--- src/rtl/io_interface.sv ---
// Character I/O port: INPR/FGI input side, OUTR/FGO output side, optional IEN/INT_REQ (IO_INTERRUPT_EN).
// Latency: one CLK edge from accepted capture/OUT_EXEC to visible flag change; INT_REQ is one edge behind its terms.
// Backpressure: IN_READY drops while FGI holds a character; OUTR is held until the device takes it with OUT_READY.
module io_interface #(
  parameter int U = 8
) (
  input  logic         CLK,
  input  logic         CLR_N,
  input  logic [U-1:0] IN_DATA,
  input  logic         IN_VALID,
  output logic         IN_READY,
  output logic [U-1:0] INPR_DATA,
  output logic         FGI,
  input  logic         INP_EXEC,
  input  logic         OUT_EXEC,
  input  logic [U-1:0] AC_LOW,
  output logic [U-1:0] OUTR_DATA,
  output logic         OUT_VALID,
  input  logic         OUT_READY,
  output logic         FGO,
  input  logic         ION,
  input  logic         IOF,
  input  logic         INT_ACK,
  output logic         IEN,
  output logic         INT_REQ,
  output logic         ERR
);

  logic [U-1:0] inpr_q;
  logic         fgi_q;
  logic [U-1:0] outr_q;
  logic         out_vld_q;
  logic         err_q;

  logic in_take;
  logic inp_ok;
  logic inp_bad;
  logic out_ok;
  logic out_bad;
  logic out_taken;

  always_comb begin
    in_take   = IN_VALID & ~fgi_q;
    inp_ok    = INP_EXEC & fgi_q;
    inp_bad   = INP_EXEC & ~fgi_q;
    out_ok    = OUT_EXEC & ~out_vld_q;
    out_bad   = OUT_EXEC & out_vld_q;
    out_taken = out_vld_q & OUT_READY;
  end

  // Capture and INP consumption are mutually exclusive because capture needs FGI=0.
  always_ff @(posedge CLK or negedge CLR_N) begin
    if (!CLR_N) begin
      inpr_q <= '0;
      fgi_q  <= 1'b0;
    end else if (in_take) begin
      inpr_q <= IN_DATA;
      fgi_q  <= 1'b1;
    end else if (inp_ok) begin
      fgi_q  <= 1'b0;
    end
  end

  // OUTR keeps the last character after the device takes it; only the flag drops.
  always_ff @(posedge CLK or negedge CLR_N) begin
    if (!CLR_N) begin
      outr_q    <= '0;
      out_vld_q <= 1'b0;
    end else if (out_ok) begin
      outr_q    <= AC_LOW;
      out_vld_q <= 1'b1;
    end else if (out_taken) begin
      out_vld_q <= 1'b0;
    end
  end

  always_ff @(posedge CLK or negedge CLR_N) begin
    if (!CLR_N) begin
      err_q <= 1'b0;
    end else if (inp_bad | out_bad) begin
      err_q <= 1'b1;
    end
  end

`ifdef IO_INTERRUPT_EN
  logic ien_q;
  logic int_req_q;

  always_ff @(posedge CLK or negedge CLR_N) begin
    if (!CLR_N) begin
      ien_q     <= 1'b0;
      int_req_q <= 1'b0;
    end else begin
      if (INT_ACK)   ien_q <= 1'b0;
      else if (IOF)  ien_q <= 1'b0;
      else if (ION)  ien_q <= 1'b1;
      int_req_q <= ien_q & (fgi_q | ~out_vld_q) & ~INT_ACK;
    end
  end

  assign IEN     = ien_q;
  assign INT_REQ = int_req_q;
`else
  logic unused_int_inputs;
  assign unused_int_inputs = ION ^ IOF ^ INT_ACK;
  assign IEN     = 1'b0;
  assign INT_REQ = 1'b0;
`endif

  assign IN_READY  = ~fgi_q;
  assign INPR_DATA = inpr_q;
  assign FGI       = fgi_q;
  assign OUTR_DATA = outr_q;
  assign OUT_VALID = out_vld_q;
  assign FGO       = ~out_vld_q;
  assign ERR       = err_q;

endmodule

--- config.mk ---
export PLATFORM = asap7
export DESIGN_NAME = io_interface
export DESIGN_NICKNAME = d
export VERILOG_FILES = /design/src/rtl/io_interface.sv
export SDC_FILE = /design/constraint.sdc
export NUM_CORES = 1
export LEC_CHECK = 0
export BUFFER_PORTS_ARGS = -buffer_cell BUFx2_ASAP7_75t_R
export CAP_MARGIN = 20
export CORE_MARGIN = 1
export CORE_UTILIZATION = 36
export CORNER = TC
export CTS_CLUSTER_DIAMETER = 25
export CTS_CLUSTER_SIZE = 14
export DETAILED_ROUTE_END_ITERATION = 6
export MAX_ROUTING_LAYER = M5
export SYNTH_ARGS = -nofsm -noshare
export SYNTH_HDL_FRONTEND = slang
export SYNTH_SLANG_ARGS = --single-unit
export TNS_END_PERCENT = 30
--- constraint.sdc ---
# times in ps, capacitances in fF
create_clock -name CLK -period 170 [get_ports CLK]
set_input_delay 8.5 -clock CLK [delete_from_list [all_inputs] [get_ports CLK]]
set_output_delay 8.5 -clock CLK [all_outputs]
set_load 3 [all_outputs]
==> impl_results.rst, run 1 <==
.. list-table::
   :header-rows: 1

   * - Metric
     - Value
   * - Outcome
     - finished with violations
   * - Failing checks
     - negative setup slack
   * - Clock latency reported for the late side of the worst-skew pair
     - 45 ps
   * - Max Fclk
     - 5.644 GHz
   * - Crit path largest cell delay
     - 68 ps
   * - Global placer's final weighted congestion
     - 0.5238
   * - Top cell type's share of synthesized area
     - 0.5718
   * - Starting density of the core
     - 0.3774
   * - Clock period minus worst slack
     - 177.2 ps
   * - Final design instance area without fill
     - 20.48 sq um
   * - First-pass GRT wire length
     - 442 microns
   * - Number of pins with negative max-slew slack in the final report
     - 0
   * - Post-route DRC
     - 0
   * - Total via count in the routed design
     - 1,069
   * - Total GRT Usage
     - 0.07403
   * - WL final
     - 258 microns
   * - Slew headroom
     - 0.7519
   * - Drt first pass iters
     - 2
   * - Clock-pin slew reported for the worst setup and hold paths after clock tree synthesis
     - 33 ps
   * - Worst Skew
     - 3.329 ps
   * - Slowest-stage cell, CP
     - DFFASRHQNx1_ASAP7_75t_R
   * - Via density per instance
     - 4.837
   * - Number of max-cap violations
     - 0
   * - Number of input and output port buffers inserted
     - 42
   * - Reported leakage power
     - 14.08 nW
   * - Final HPWL from detailed placement
     - 194.9 microns
   * - Required time at the worst-slack endpoint
     - 162 ps
   * - Synth Cell Area
     - 12.60 sq um
   * - Arrival time at the worst endpoint
     - 169 ps
   * - # nets final
     - 205
   * - Maximum number of pins on one net before global-route repair
     - 20
   * - Most area-consuming cells after synthesis
     - DFFASRHQNx1_ASAP7_75t_R 57%, AND3x1_ASAP7_75t_R 10%, INVx1_ASAP7_75t_R 6.3%
   * - Crit share post-route
     - 1.042
   * - Max H-tree Level
     - 1
   * - TritonCTS clock tree
     - done
   * - Util after Layout
     - 0.6138
   * - Number of distinct library cells after synthesis
     - 15
   * - Summed negative setup slack over all endpoints
     - -17.91 ps
   * - GRT overflow
     - 0
   * - Detailed router's first-iteration violation count
     - 57
   * - Wire per inst
     - 1.167 microns
   * - Cell type contributing the most total cell area after synthesis
     - DFFASRHQNx1_ASAP7_75t_R
   * - Number of instances in the placed design
     - 185
   * - Synthesis-stage register bit count
     - 19
   * - Area growth syn-to-layout
     - 62.62%
   * - Area post-placement
     - 17.34 sq um
   * - PD cells
     - 20,770 mW/mm^2
   * - Worst-path maximum fanout
     - 3
   * - Sequential fraction of the synthesis area
     - 0.5718
   * - Clock tree root buffer cell
     - BUFx2_ASAP7_75t_R
   * - Final hold violation count
     - 0
   * - Total core area
     - 33.37 sq um
   * - Setup repair after global routing missed its margin
     - true
   * - Final standard cell count with taps included and fillers excluded
     - 221
   * - Number of global-route vias before repair
     - 1,150
   * - Die area
     - 62.65 sq um
   * - Number of buffers created by CTS
     - 3
   * - Number of buffers between clock root and the deepest sink
     - 2
   * - Startpoint Class
     - flop
   * - IR Drop Worst-Case VDD
     - 11,760 uV
   * - Post-route antenna net violation count
     - 0
   * - Boundary pin count
     - 48
   * - Number of sinks on the clock net
     - 19
   * - Kind of capture point of the worst setup path
     - output pin
   * - Diode count
     - 0
   * - Proportion of layout cells with a drive suffix above 1
     - 0.5307
   * - Slew at the pin closest to its max-slew limit
     - 79.40 ps
   * - Filler cells
     - 199
   * - Floorplan die width
     - 7.915 microns
   * - Post-synthesis cell count
     - 85
   * - Average footprint of a synthesized cell
     - 0.1482 sq um
   * - Count of final setup violators
     - 5
   * - Number of synthesis warnings
     - 1
   * - Vertical die dimension
     - 7.915 microns
   * - Standard-cell row count
     - 21
   * - WS Path Type
     - reg2out
   * - Hold WC Path Type
     - in2reg
   * - Crit-path cells
     - BUFx3, INVx3, BUFx6f
   * - Setup ws final
     - -7.192 ps
## final timing paths
kind | startpoint | to | slack [ps] | cells past startpoint
setup / recovery | FGI$_DFFE_PN0P_ | FGI | -7 | 3
hold / removal | IN_VALID | INPR_DATA[5]$_DFFE_PN0P_ | 7 | 3
setup reg to reg | FGI$_DFFE_PN0P_ | INPR_DATA[6]$_DFFE_PN0P_ | -0.9 | 4
hold reg to reg | INPR_DATA[4]$_DFFE_PN0P_ | INPR_DATA[4]$_DFFE_PN0P_ | 66 | 2
max in group asynchronous | CLR_N | OUTR_DATA[4]$_DFFE_PN0P_ | 132 | 4
min in group asynchronous | CLR_N | OUTR_DATA[3]$_DFFE_PN0P_ | 13 | 4
## kinds of logic after synthesis
logic type | synth area share
other cells | 0.006944
buf+inv | 0.1250
flops | 0.5718
compound gates | 0.1481
simple gates | 0.1481
## through the flow
step	hold slack (ps)	setup slack [ps]	total power (W)
finish	7.141	-7.192	0.0004256
floorplan	-12.66	-1.646	0.0002697
global route	3.578	-14.53	0.0004426
detailed placement	22.98	8.337	0.0003206
CTS	5.230	-7.495	0.0004293
global placement	22.44	9.739	0.0003191
## repair_timing
item	CTS	global route
resized for setup	11	0
pin swaps	3	6
setup endpoints to repair	4	14
hold buffers	26	0
hold endpoints to repair	38	0
setup buffers	6	0
## flip-flops by register name (all words and copies together), names as in the netlist
signal     flops
OUT_VALID      1
FGI            1
INPR_DATA      8
ERR            1
OUTR_DATA      8
## metal layers
metal / track usage / wire length, microns / vias to the layer above
M1: - / - / 430
M2: 0.1090 / 93 / 545
M3: 0.1131 / 119 / 60
M4: 0.01515 / 15 / 34
M5: 0.04286 / 30 / 0
M6: - / 0 / 0
M7: - / 0 / -
## Yosys cell counts, drive strengths merged
cell type	count
NAND2	5
AND3	15
OA21	3
AO221	1
INV	19
BUF	6
DFFASRHQN	19
AO21	15
TIELO	1
TIEHI	1
## critical path, delay by kind of cell (launching register included)
kind	cells	cell delay (ps)
buf+inv	3	55
flops	1	68
## cells in the final DEF (no fill, tap or decap), drive strengths merged
cell / synthesis / routed
AO21: 15 / 15
OA21: 3 / 3
BUF: 6 / 81
DFFASRHQN: 19 / 19
INV: 19 / 19
AND3: 15 / 15
AO221: 1 / 1
TIEHI: 1 / 19
TIELO: 1 / 2
NAND2: 5 / 5
## power breakdown
group | total [W] | internal, W | switching [W]
Sequential | 0.000160 | 0.000150 | 0.00000952
Clock | 0.0000829 | 0.0000428 | 0.0000401
Combinational | 0.000183 | 0.0000902 | 0.0000929
## layout make-up
class,count,area (sq um),area share
repair buffers,77,6.080,0.2968
well taps,42,1.225,0.05979
inverters,19,0.9040,0.04413
flip-flops and latches,19,7.203,0.3516
tie cells,21,0.9185,0.04484
clock buffers,4,0.4228,0.02064
multi-input cells,39,3.732,0.1822
Note: power is estimated with default switching activity, not from simulation.
==> run 2, diff against run 1 <==
- PLACE_DENSITY: unset -> 0.67
- clock period: 170 -> 160 ps (I/O delays scaled with it)
==> impl_results.rst, run 2 (synthesized netlist as in run 1, its figures left out) <==
.. list-table::
   :header-rows: 1

   * - Metric
     - Value
   * - Outcome
     - finished with violations
   * - Failing checks
     - negative setup slack
   * - Reported leakage power
     - 14.70 nW (+4.4%)
   * - Clock-pin slew reported for the worst setup and hold paths after clock tree synthesis
     - 33 ps (about the same)
   * - Hold WC Path Type
     - in2reg
   * - Filler cells
     - 178 (-11%)
   * - Length of routed M3 wiring
     - 134 microns (+13%)
   * - Setup ws final
     - -16.05 ps (-8.859 ps)
   * - Final hold violation count
     - 0 (unchanged)
   * - FF-to-FF setup slack
     - -16 ps (-15 ps)
   * - Kind of capture point of the worst setup path
     - flop
   * - Number of pins with negative max-slew slack in the final report
     - 0 (unchanged)
   * - Arrival time at the worst endpoint
     - 205 ps (+36 ps)
   * - # nets final
     - 205 (unchanged)
   * - Post-route antenna net violation count
     - 0 (unchanged)
   * - Slew at the pin closest to its max-slew limit
     - 82.97 ps (+3.566 ps)
   * - Number of max-cap violations
     - 0 (unchanged)
   * - Number of input and output port buffers inserted
     - 42 (unchanged)
   * - Max Fclk
     - 5.680 GHz
   * - Maximum number of pins on one net before global-route repair
     - 20 (unchanged)
   * - Number of buffers between clock root and the deepest sink
     - 2 (unchanged)
   * - Worst-path maximum fanout
     - 8 (+5)
   * - First-pass GRT wire length
     - 459 microns (+3.8%)
   * - Area growth syn-to-layout
     - 64.70%
   * - Die area
     - 62.65 sq um (unchanged)
   * - Drt first pass iters
     - 3 (+1)
   * - Standard-cell row count
     - 21 (unchanged)
   * - Count of final setup violators
     - 21 (+16)
   * - Floorplan die width
     - 7.915 microns (unchanged)
   * - WL final
     - 285 microns (+10%)
   * - Sequential cell area in the final layout
     - 7.203 sq um (unchanged)
   * - Diode count
     - 0 (unchanged)
   * - Critical register-to-register path endpoint
     - INPR_DATA[6]$_DFFE_PN0P_
   * - Area of combinational cells with multiple inputs
     - 3.732 sq um (unchanged)
   * - Number of sinks on the clock net
     - 19 (unchanged)
   * - Final HPWL from detailed placement
     - 202.2 microns (+3.7%)
   * - Max H-tree Level
     - 1 (unchanged)
   * - Detailed router's first-iteration violation count
     - 31 (-46%)
   * - Hold endpoint
     - INPR_DATA[0]$_DFFE_PN0P_
   * - Startpoint Class
     - flop
   * - Most used cells in the layout excluding fill and tap cells
     - 57 x BUFx2_ASAP7_75t_R, 19 x DFFASRHQNx1_ASAP7_75t_R, 19 x TIEHIx1_ASAP7_75t_R, 17 x INVx1_ASAP7_75t_R, 16 x BUFx3_ASAP7_75t_R
   * - Hold Path Cell Cnt
     - 4 (+1)
   * - Origin of the critical flop-to-flop path
     - FGI$_DFFE_PN0P_
   * - WS Path Type
     - reg2reg
   * - Starting density of the core
     - 0.3774 (unchanged)
   * - Clock period minus worst slack
     - 176.1 ps
   * - Slew headroom
     - 0.7407 (-0.01114)
   * - Global placer's final weighted congestion
     - 0.5406 (+3.2%)
   * - Summed negative setup slack over all endpoints
     - -209.9 ps (-192.0 ps)
   * - Via density per instance
     - 4.842 (about the same)
   * - GRT overflow
     - 0 (unchanged)
   * - Proportion of layout cells with a drive suffix above 1
     - 0.5307 (unchanged)
   * - Post-Place Setup Slack
     - -4.276 ps (-12.61 ps)
   * - Number of buffers created by CTS
     - 3 (unchanged)
   * - Commonest non-fill, non-tap cell in the layout
     - BUFx2_ASAP7_75t_R
   * - Worst Hold Launch
     - IN_DATA[0]
   * - IR Drop Worst-Case VDD
     - 12,300 uV (+4.6%)
   * - Total GRT Usage
     - 0.07588 (+0.001850)
   * - Setup repair after global routing missed its margin
     - true
   * - M2 wire length
     - 104 microns (+12%)
   * - Wire per inst
     - 1.290 microns (+10%)
   * - Worst Skew
     - 3.756 ps (+0.4268 ps)
   * - Crit share post-route
     - 1.100
   * - Clock tree root buffer cell
     - BUFx2_ASAP7_75t_R
   * - Cell depth of the worst flop-to-flop path
     - 4 (unchanged)
   * - M4 routed WL
     - 33 microns (+120%)
   * - Top Layer Used
     - M5
   * - Vertical die dimension
     - 7.915 microns (unchanged)
   * - Boundary pin count
     - 48 (unchanged)
   * - Required time at the worst-slack endpoint
     - 189 ps (+27 ps)
   * - Clock latency reported for the late side of the worst-skew pair
     - 45 ps (about the same)
   * - Post-route DRC
     - 0 (unchanged)
   * - TritonCTS clock tree
     - done
   * - Total via count in the routed design
     - 1,070 (+0.094%)
   * - Total core area
     - 33.37 sq um (unchanged)
   * - PD cells
     - 22,300 mW/mm^2 (+7.3%)
   * - Number of global-route vias before repair
     - 1,096 (-4.7%)
run 2: cell types whose count changed in the layout (fill, tap and decap cells not counted):
cell,before,now
BUFx2_ASAP7_75t_R,68,57
BUFx3_ASAP7_75t_R,7,16
BUFx6f_ASAP7_75t_R,5,7
INVx2_ASAP7_75t_R,0,1
INVx3_ASAP7_75t_R,1,0
run 2: final cells by class:
cell class | instances | area share
inverters | 19 | 0.04287
well taps | 42 | 0.05903
tie cells | 21 | 0.04427
multi-input cells | 39 | 0.1799
flip-flops and latches | 19 | 0.3472
clock buffers | 4 | 0.02038
repair buffers | 77 | 0.3064
run 2: power by group:
| part | internal [W] | switching, W |
|---|---|---|
| Clock | 0.0000455 | 0.0000428 |
| Sequential | 0.000159 | 0.0000103 |
| Combinational | 0.000104 | 0.000101 |
run 2: through the flow:
stage                     total power [W]  std cells  area, sq um  utilization  hold WS (ps)
after floorplan                 0.0002865        104        13.43            -        -13.16
after global placement          0.0003396        185        17.34       0.5194         21.69
after detailed placement        0.0003412        185        17.34       0.5194         22.41
after CTS                       0.0004546        218        20.35       0.6099         5.714
after global routing            0.0004791        221        20.75       0.6217         4.699
final                           0.0004626        221        20.75       0.6217         7.574
run 2: worst max-delay path: stages, from the launching register on:
cell and delay, ps:
DFFASRHQNx1_ASAP7_75t_R 67, BUFx3_ASAP7_75t_R 27, BUFx6f_ASAP7_75t_R 20, NAND2x2_ASAP7_75t_R 21
AO21x1_ASAP7_75t_R 22
run 2: how the worst max path moves through the flow:
| stage | startpoint | end | slack (ps) | cells past startpoint |
|---|---|---|---|---|
| after CTS | FGI$_DFFE_PN0P_ | IN_READY | -20 | 2 |
| after global placement | OUT_VALID$_DFFE_PN0P_ | ERR$_DFFE_PN0P_ | -1 | 3 |
| after global routing | OUT_VALID$_DFFE_PN0P_ | OUT_VALID | -22 | 3 |
| final | FGI$_DFFE_PN0P_ | INPR_DATA[6]$_DFFE_PN0P_ | -16 | 4 |
| after floorplan | OUT_VALID$_DFFE_PN0P_ | OUTR_DATA[2]$_DFFE_PN0P_ | -11 | 3 |
| after detailed placement | OUT_VALID$_DFFE_PN0P_ | ERR$_DFFE_PN0P_ | -4 | 3 |
run 2: metal layers:
layer  track usage  vias up
M7               -        -
M6               -        0
M3          0.1184       59
M2          0.1169      565
M1               -      430
M5         0.02000        0
M4         0.02961       16
run 2: timing repair:
| item | CTS | global route |
|---|---|---|
| setup buffers | 3 | 2 |
| cloned | 0 | 1 |
| pin swaps | 8 | 2 |
| endpoints found under the hold margin | 38 | 0 |
| resized for setup | 16 | 10 |
| endpoints found under the setup margin | 22 | 32 |
| hold buffers | 26 | 0 |
==> run 3, diff against run 2 <==
- CORE_UTILIZATION: 36 -> 42
- PLACE_DENSITY: 0.67 -> 0.76
- SKIP_CTS_REPAIR_TIMING: unset -> 1
==> impl_results.rst, run 3 (synthesized netlist as in run 1, its figures left out) <==
.. list-table::
   :header-rows: 1

   * - Metric
     - Value
   * - Required time at the worst-slack endpoint
     - 152 ps (-37 ps)
   * - Length of routed M3 wiring
     - 147 microns (+9.7%)
   * - Category of cells accounting for the largest share of critical-path delay
     - flip-flops
   * - Kind of capture point of the worst setup path
     - output pin
   * - Setup repair after global routing missed its margin
     - true
   * - Outcome
     - finished with violations
   * - Post-route DRC
     - 0 (unchanged)
   * - Reported leakage power
     - 14.84 nW (+0.97%)
   * - Standard-cell row count
     - 19 (-9.5%)
   * - Number of buffers created by CTS
     - 3 (unchanged)
   * - Crit-path cells
     - BUFx3, INVx4, BUFx6f
   * - First-pass GRT wire length
     - 424 microns (-7.6%)
   * - Post-route antenna net violation count
     - 0 (unchanged)
   * - Worst-case hold slack
     - 6.646 ps (-0.9273 ps)
   * - Total core area
     - 27.70 sq um (-17%)
   * - WS Path Type
     - reg2out
   * - Startpoint Class
     - flop
   * - GRT overflow
     - 0 (unchanged)
   * - Maximum number of pins on one net before global-route repair
     - 20 (unchanged)
   * - IR Drop Worst-Case VDD
     - 12,390 uV (+0.74%)
   * - # nets final
     - 206 (+0.49%)
   * - Crit path buffers/inverters
     - 3 (+1)
   * - Diode count
     - 0 (unchanged)
   * - Detailed router's first-iteration violation count
     - 32 (+3.2%)
   * - Failing checks
     - negative setup slack
   * - Proportion of layout cells with a drive suffix above 1
     - 0.5333 (+0.002607)
   * - Max Fclk
     - 5.531 GHz (-2.6%)
   * - Hold WC Path Type
     - in2reg
   * - Starting density of the core
     - 0.4547 (+0.07728)
   * - Final standard cell count with taps included and fillers excluded
     - 218 (-1.4%)
   * - Worst-path maximum fanout
     - 4 (-4)
   * - Max H-tree Level
     - 1 (unchanged)
   * - Die area
     - 55.89 sq um (-11%)
   * - Boundary pin count
     - 48 (unchanged)
   * - Count of final setup violators
     - 18 (-14%)
   * - WL final
     - 302 microns (+6.0%)
   * - PD cells
     - 22,410 mW/mm^2 (+0.49%)
   * - Most used cells in the layout excluding fill and tap cells
     - 56 x BUFx2_ASAP7_75t_R, 19 x DFFASRHQNx1_ASAP7_75t_R, 19 x TIEHIx1_ASAP7_75t_R, 17 x INVx1_ASAP7_75t_R, 17 x BUFx3_ASAP7_75t_R
   * - Drt first pass iters
     - 2 (-1)
   * - M2 wire length
     - 93 microns (-11%)
   * - Commonest non-fill, non-tap cell in the layout
     - BUFx2_ASAP7_75t_R
   * - Area growth syn-to-layout
     - 65.16%
   * - Clock latency reported for the late side of the worst-skew pair
     - 46 ps (about the same)
   * - Total via count in the routed design
     - 1,135 (+6.1%)
   * - Total GRT Usage
     - 0.07610 (+0.0002204)
   * - Slew headroom
     - 0.7484 (+0.007640)
   * - Slew at the pin closest to its max-slew limit
     - 80.52 ps (-2.445 ps)
   * - Wire per inst
     - 1.385 microns (+7.4%)
   * - Vertical die dimension
     - 7.476 microns (-5.5%)
   * - Floorplan die width
     - 7.476 microns (-5.5%)
   * - Number of sinks on the clock net
     - 19 (unchanged)
   * - M4 routed WL
     - 32 microns (-3.0%)
   * - Arrival time at the worst endpoint
     - 173 ps (-32 ps)
   * - Number of input and output port buffers inserted
     - 42 (unchanged)
   * - Number of buffers between clock root and the deepest sink
     - 2 (unchanged)
   * - Number of instances in the placed design
     - 182 (-1.6%)
   * - Final hold violation count
     - 0 (unchanged)
   * - Final HPWL from detailed placement
     - 209.3 microns (+3.5%)
   * - Worst Skew
     - 4.598 ps (+0.8422 ps)
   * - Global placer's final weighted congestion
     - 0.5229 (-3.3%)
   * - Number of max-cap violations
     - 0 (unchanged)
   * - Setup ws final
     - -20.80 ps (-4.748 ps)
   * - Clock-pin slew reported for the worst setup and hold paths after clock tree synthesis
     - 33 ps (about the same)
   * - Number of pins with negative max-slew slack in the final report
     - 0 (unchanged)
   * - Crit share post-route
     - 1.130 (+0.02968)
   * - Via density per instance
     - 5.206 (+7.5%)
   * - Clock period minus worst slack
     - 180.8 ps (+4.748 ps)
   * - Clock tree root buffer cell
     - BUFx2_ASAP7_75t_R
   * - TritonCTS clock tree
     - done
   * - Number of global-route vias before repair
     - 1,004 (-8.4%)
   * - Slowest-stage cell, CP
     - DFFASRHQNx1_ASAP7_75t_R
   * - Crit path largest cell delay
     - 72 ps (+5 ps)
## run 3: power by group
group / internal [W] / switching (W) / total [W]
Clock: 0.0000455 / 0.0000421 / 0.0000876
Combinational: 0.000105 / 0.000103 / 0.000208
Sequential: 0.000159 / 0.0000108 / 0.000170
Total: 0.000310 / 0.000156 / 0.000466
## run 3: stage by stage
step                power (W)  TNS [ps]  area [sq um]  utilization  worst slack (ps)
detailed placement  0.0003427    -22.37         17.31       0.6247            -4.313
CTS                 0.0004279    -172.3         17.73       0.6400            -38.13
floorplan           0.0002865    -170.8         13.43            -            -11.50
global route        0.0004812    -287.4         20.81       0.7511            -26.70
global placement    0.0003401    -11.26         17.31       0.6247            -2.023
finish              0.0004662    -186.1         20.81       0.7511            -20.80
## run 3: area by class of cell
cell class	instances	area, sq um
tie	21	0.9185
inverter	19	0.9040
clock buffer	4	0.4228
sequential	19	7.203
multi-input combinational	40	3.878
fill	139	6.896
timing repair buffer	77	6.371
tap	38	1.108
## run 3: worst paths after layout
| check | from | cells after the start | end | slack [ps] |
|---|---|---|---|---|
| min in group asynchronous | CLR_N | 4 | OUTR_DATA[1]$_DFFE_PN0P_ | 10 |
| min | IN_DATA[4] | 4 | INPR_DATA[4]$_DFFE_PN0P_ | 7 |
| max reg2reg | OUT_VALID$_DFFE_PN0P_ | 4 | OUTR_DATA[3]$_DFFE_PN0P_ | -11 |
| max | OUT_VALID$_DFFE_PN0P_ | 3 | OUT_VALID | -21 |
| min reg2reg | INPR_DATA[4]$_DFFE_PN0P_ | 2 | INPR_DATA[4]$_DFFE_PN0P_ | 67 |
| max in group asynchronous | CLR_N | 4 | INPR_DATA[5]$_DFFE_PN0P_ | 122 |
## run 3: worst min-delay path, cell delays in order
cell and delay, ps:
BUFx2_ASAP7_75t_R 15, BUFx2_ASAP7_75t_R 17, AND3x1_ASAP7_75t_R 15, AO21x1_ASAP7_75t_R 17
## run 3: metal layers
metal	part of all wire	global-route usage
M2	0.31	0.1190
M3	0.49	0.1131
M4	0.11	0.009420
M5	0.093	0.04656
M6	0	-
M7	0	-
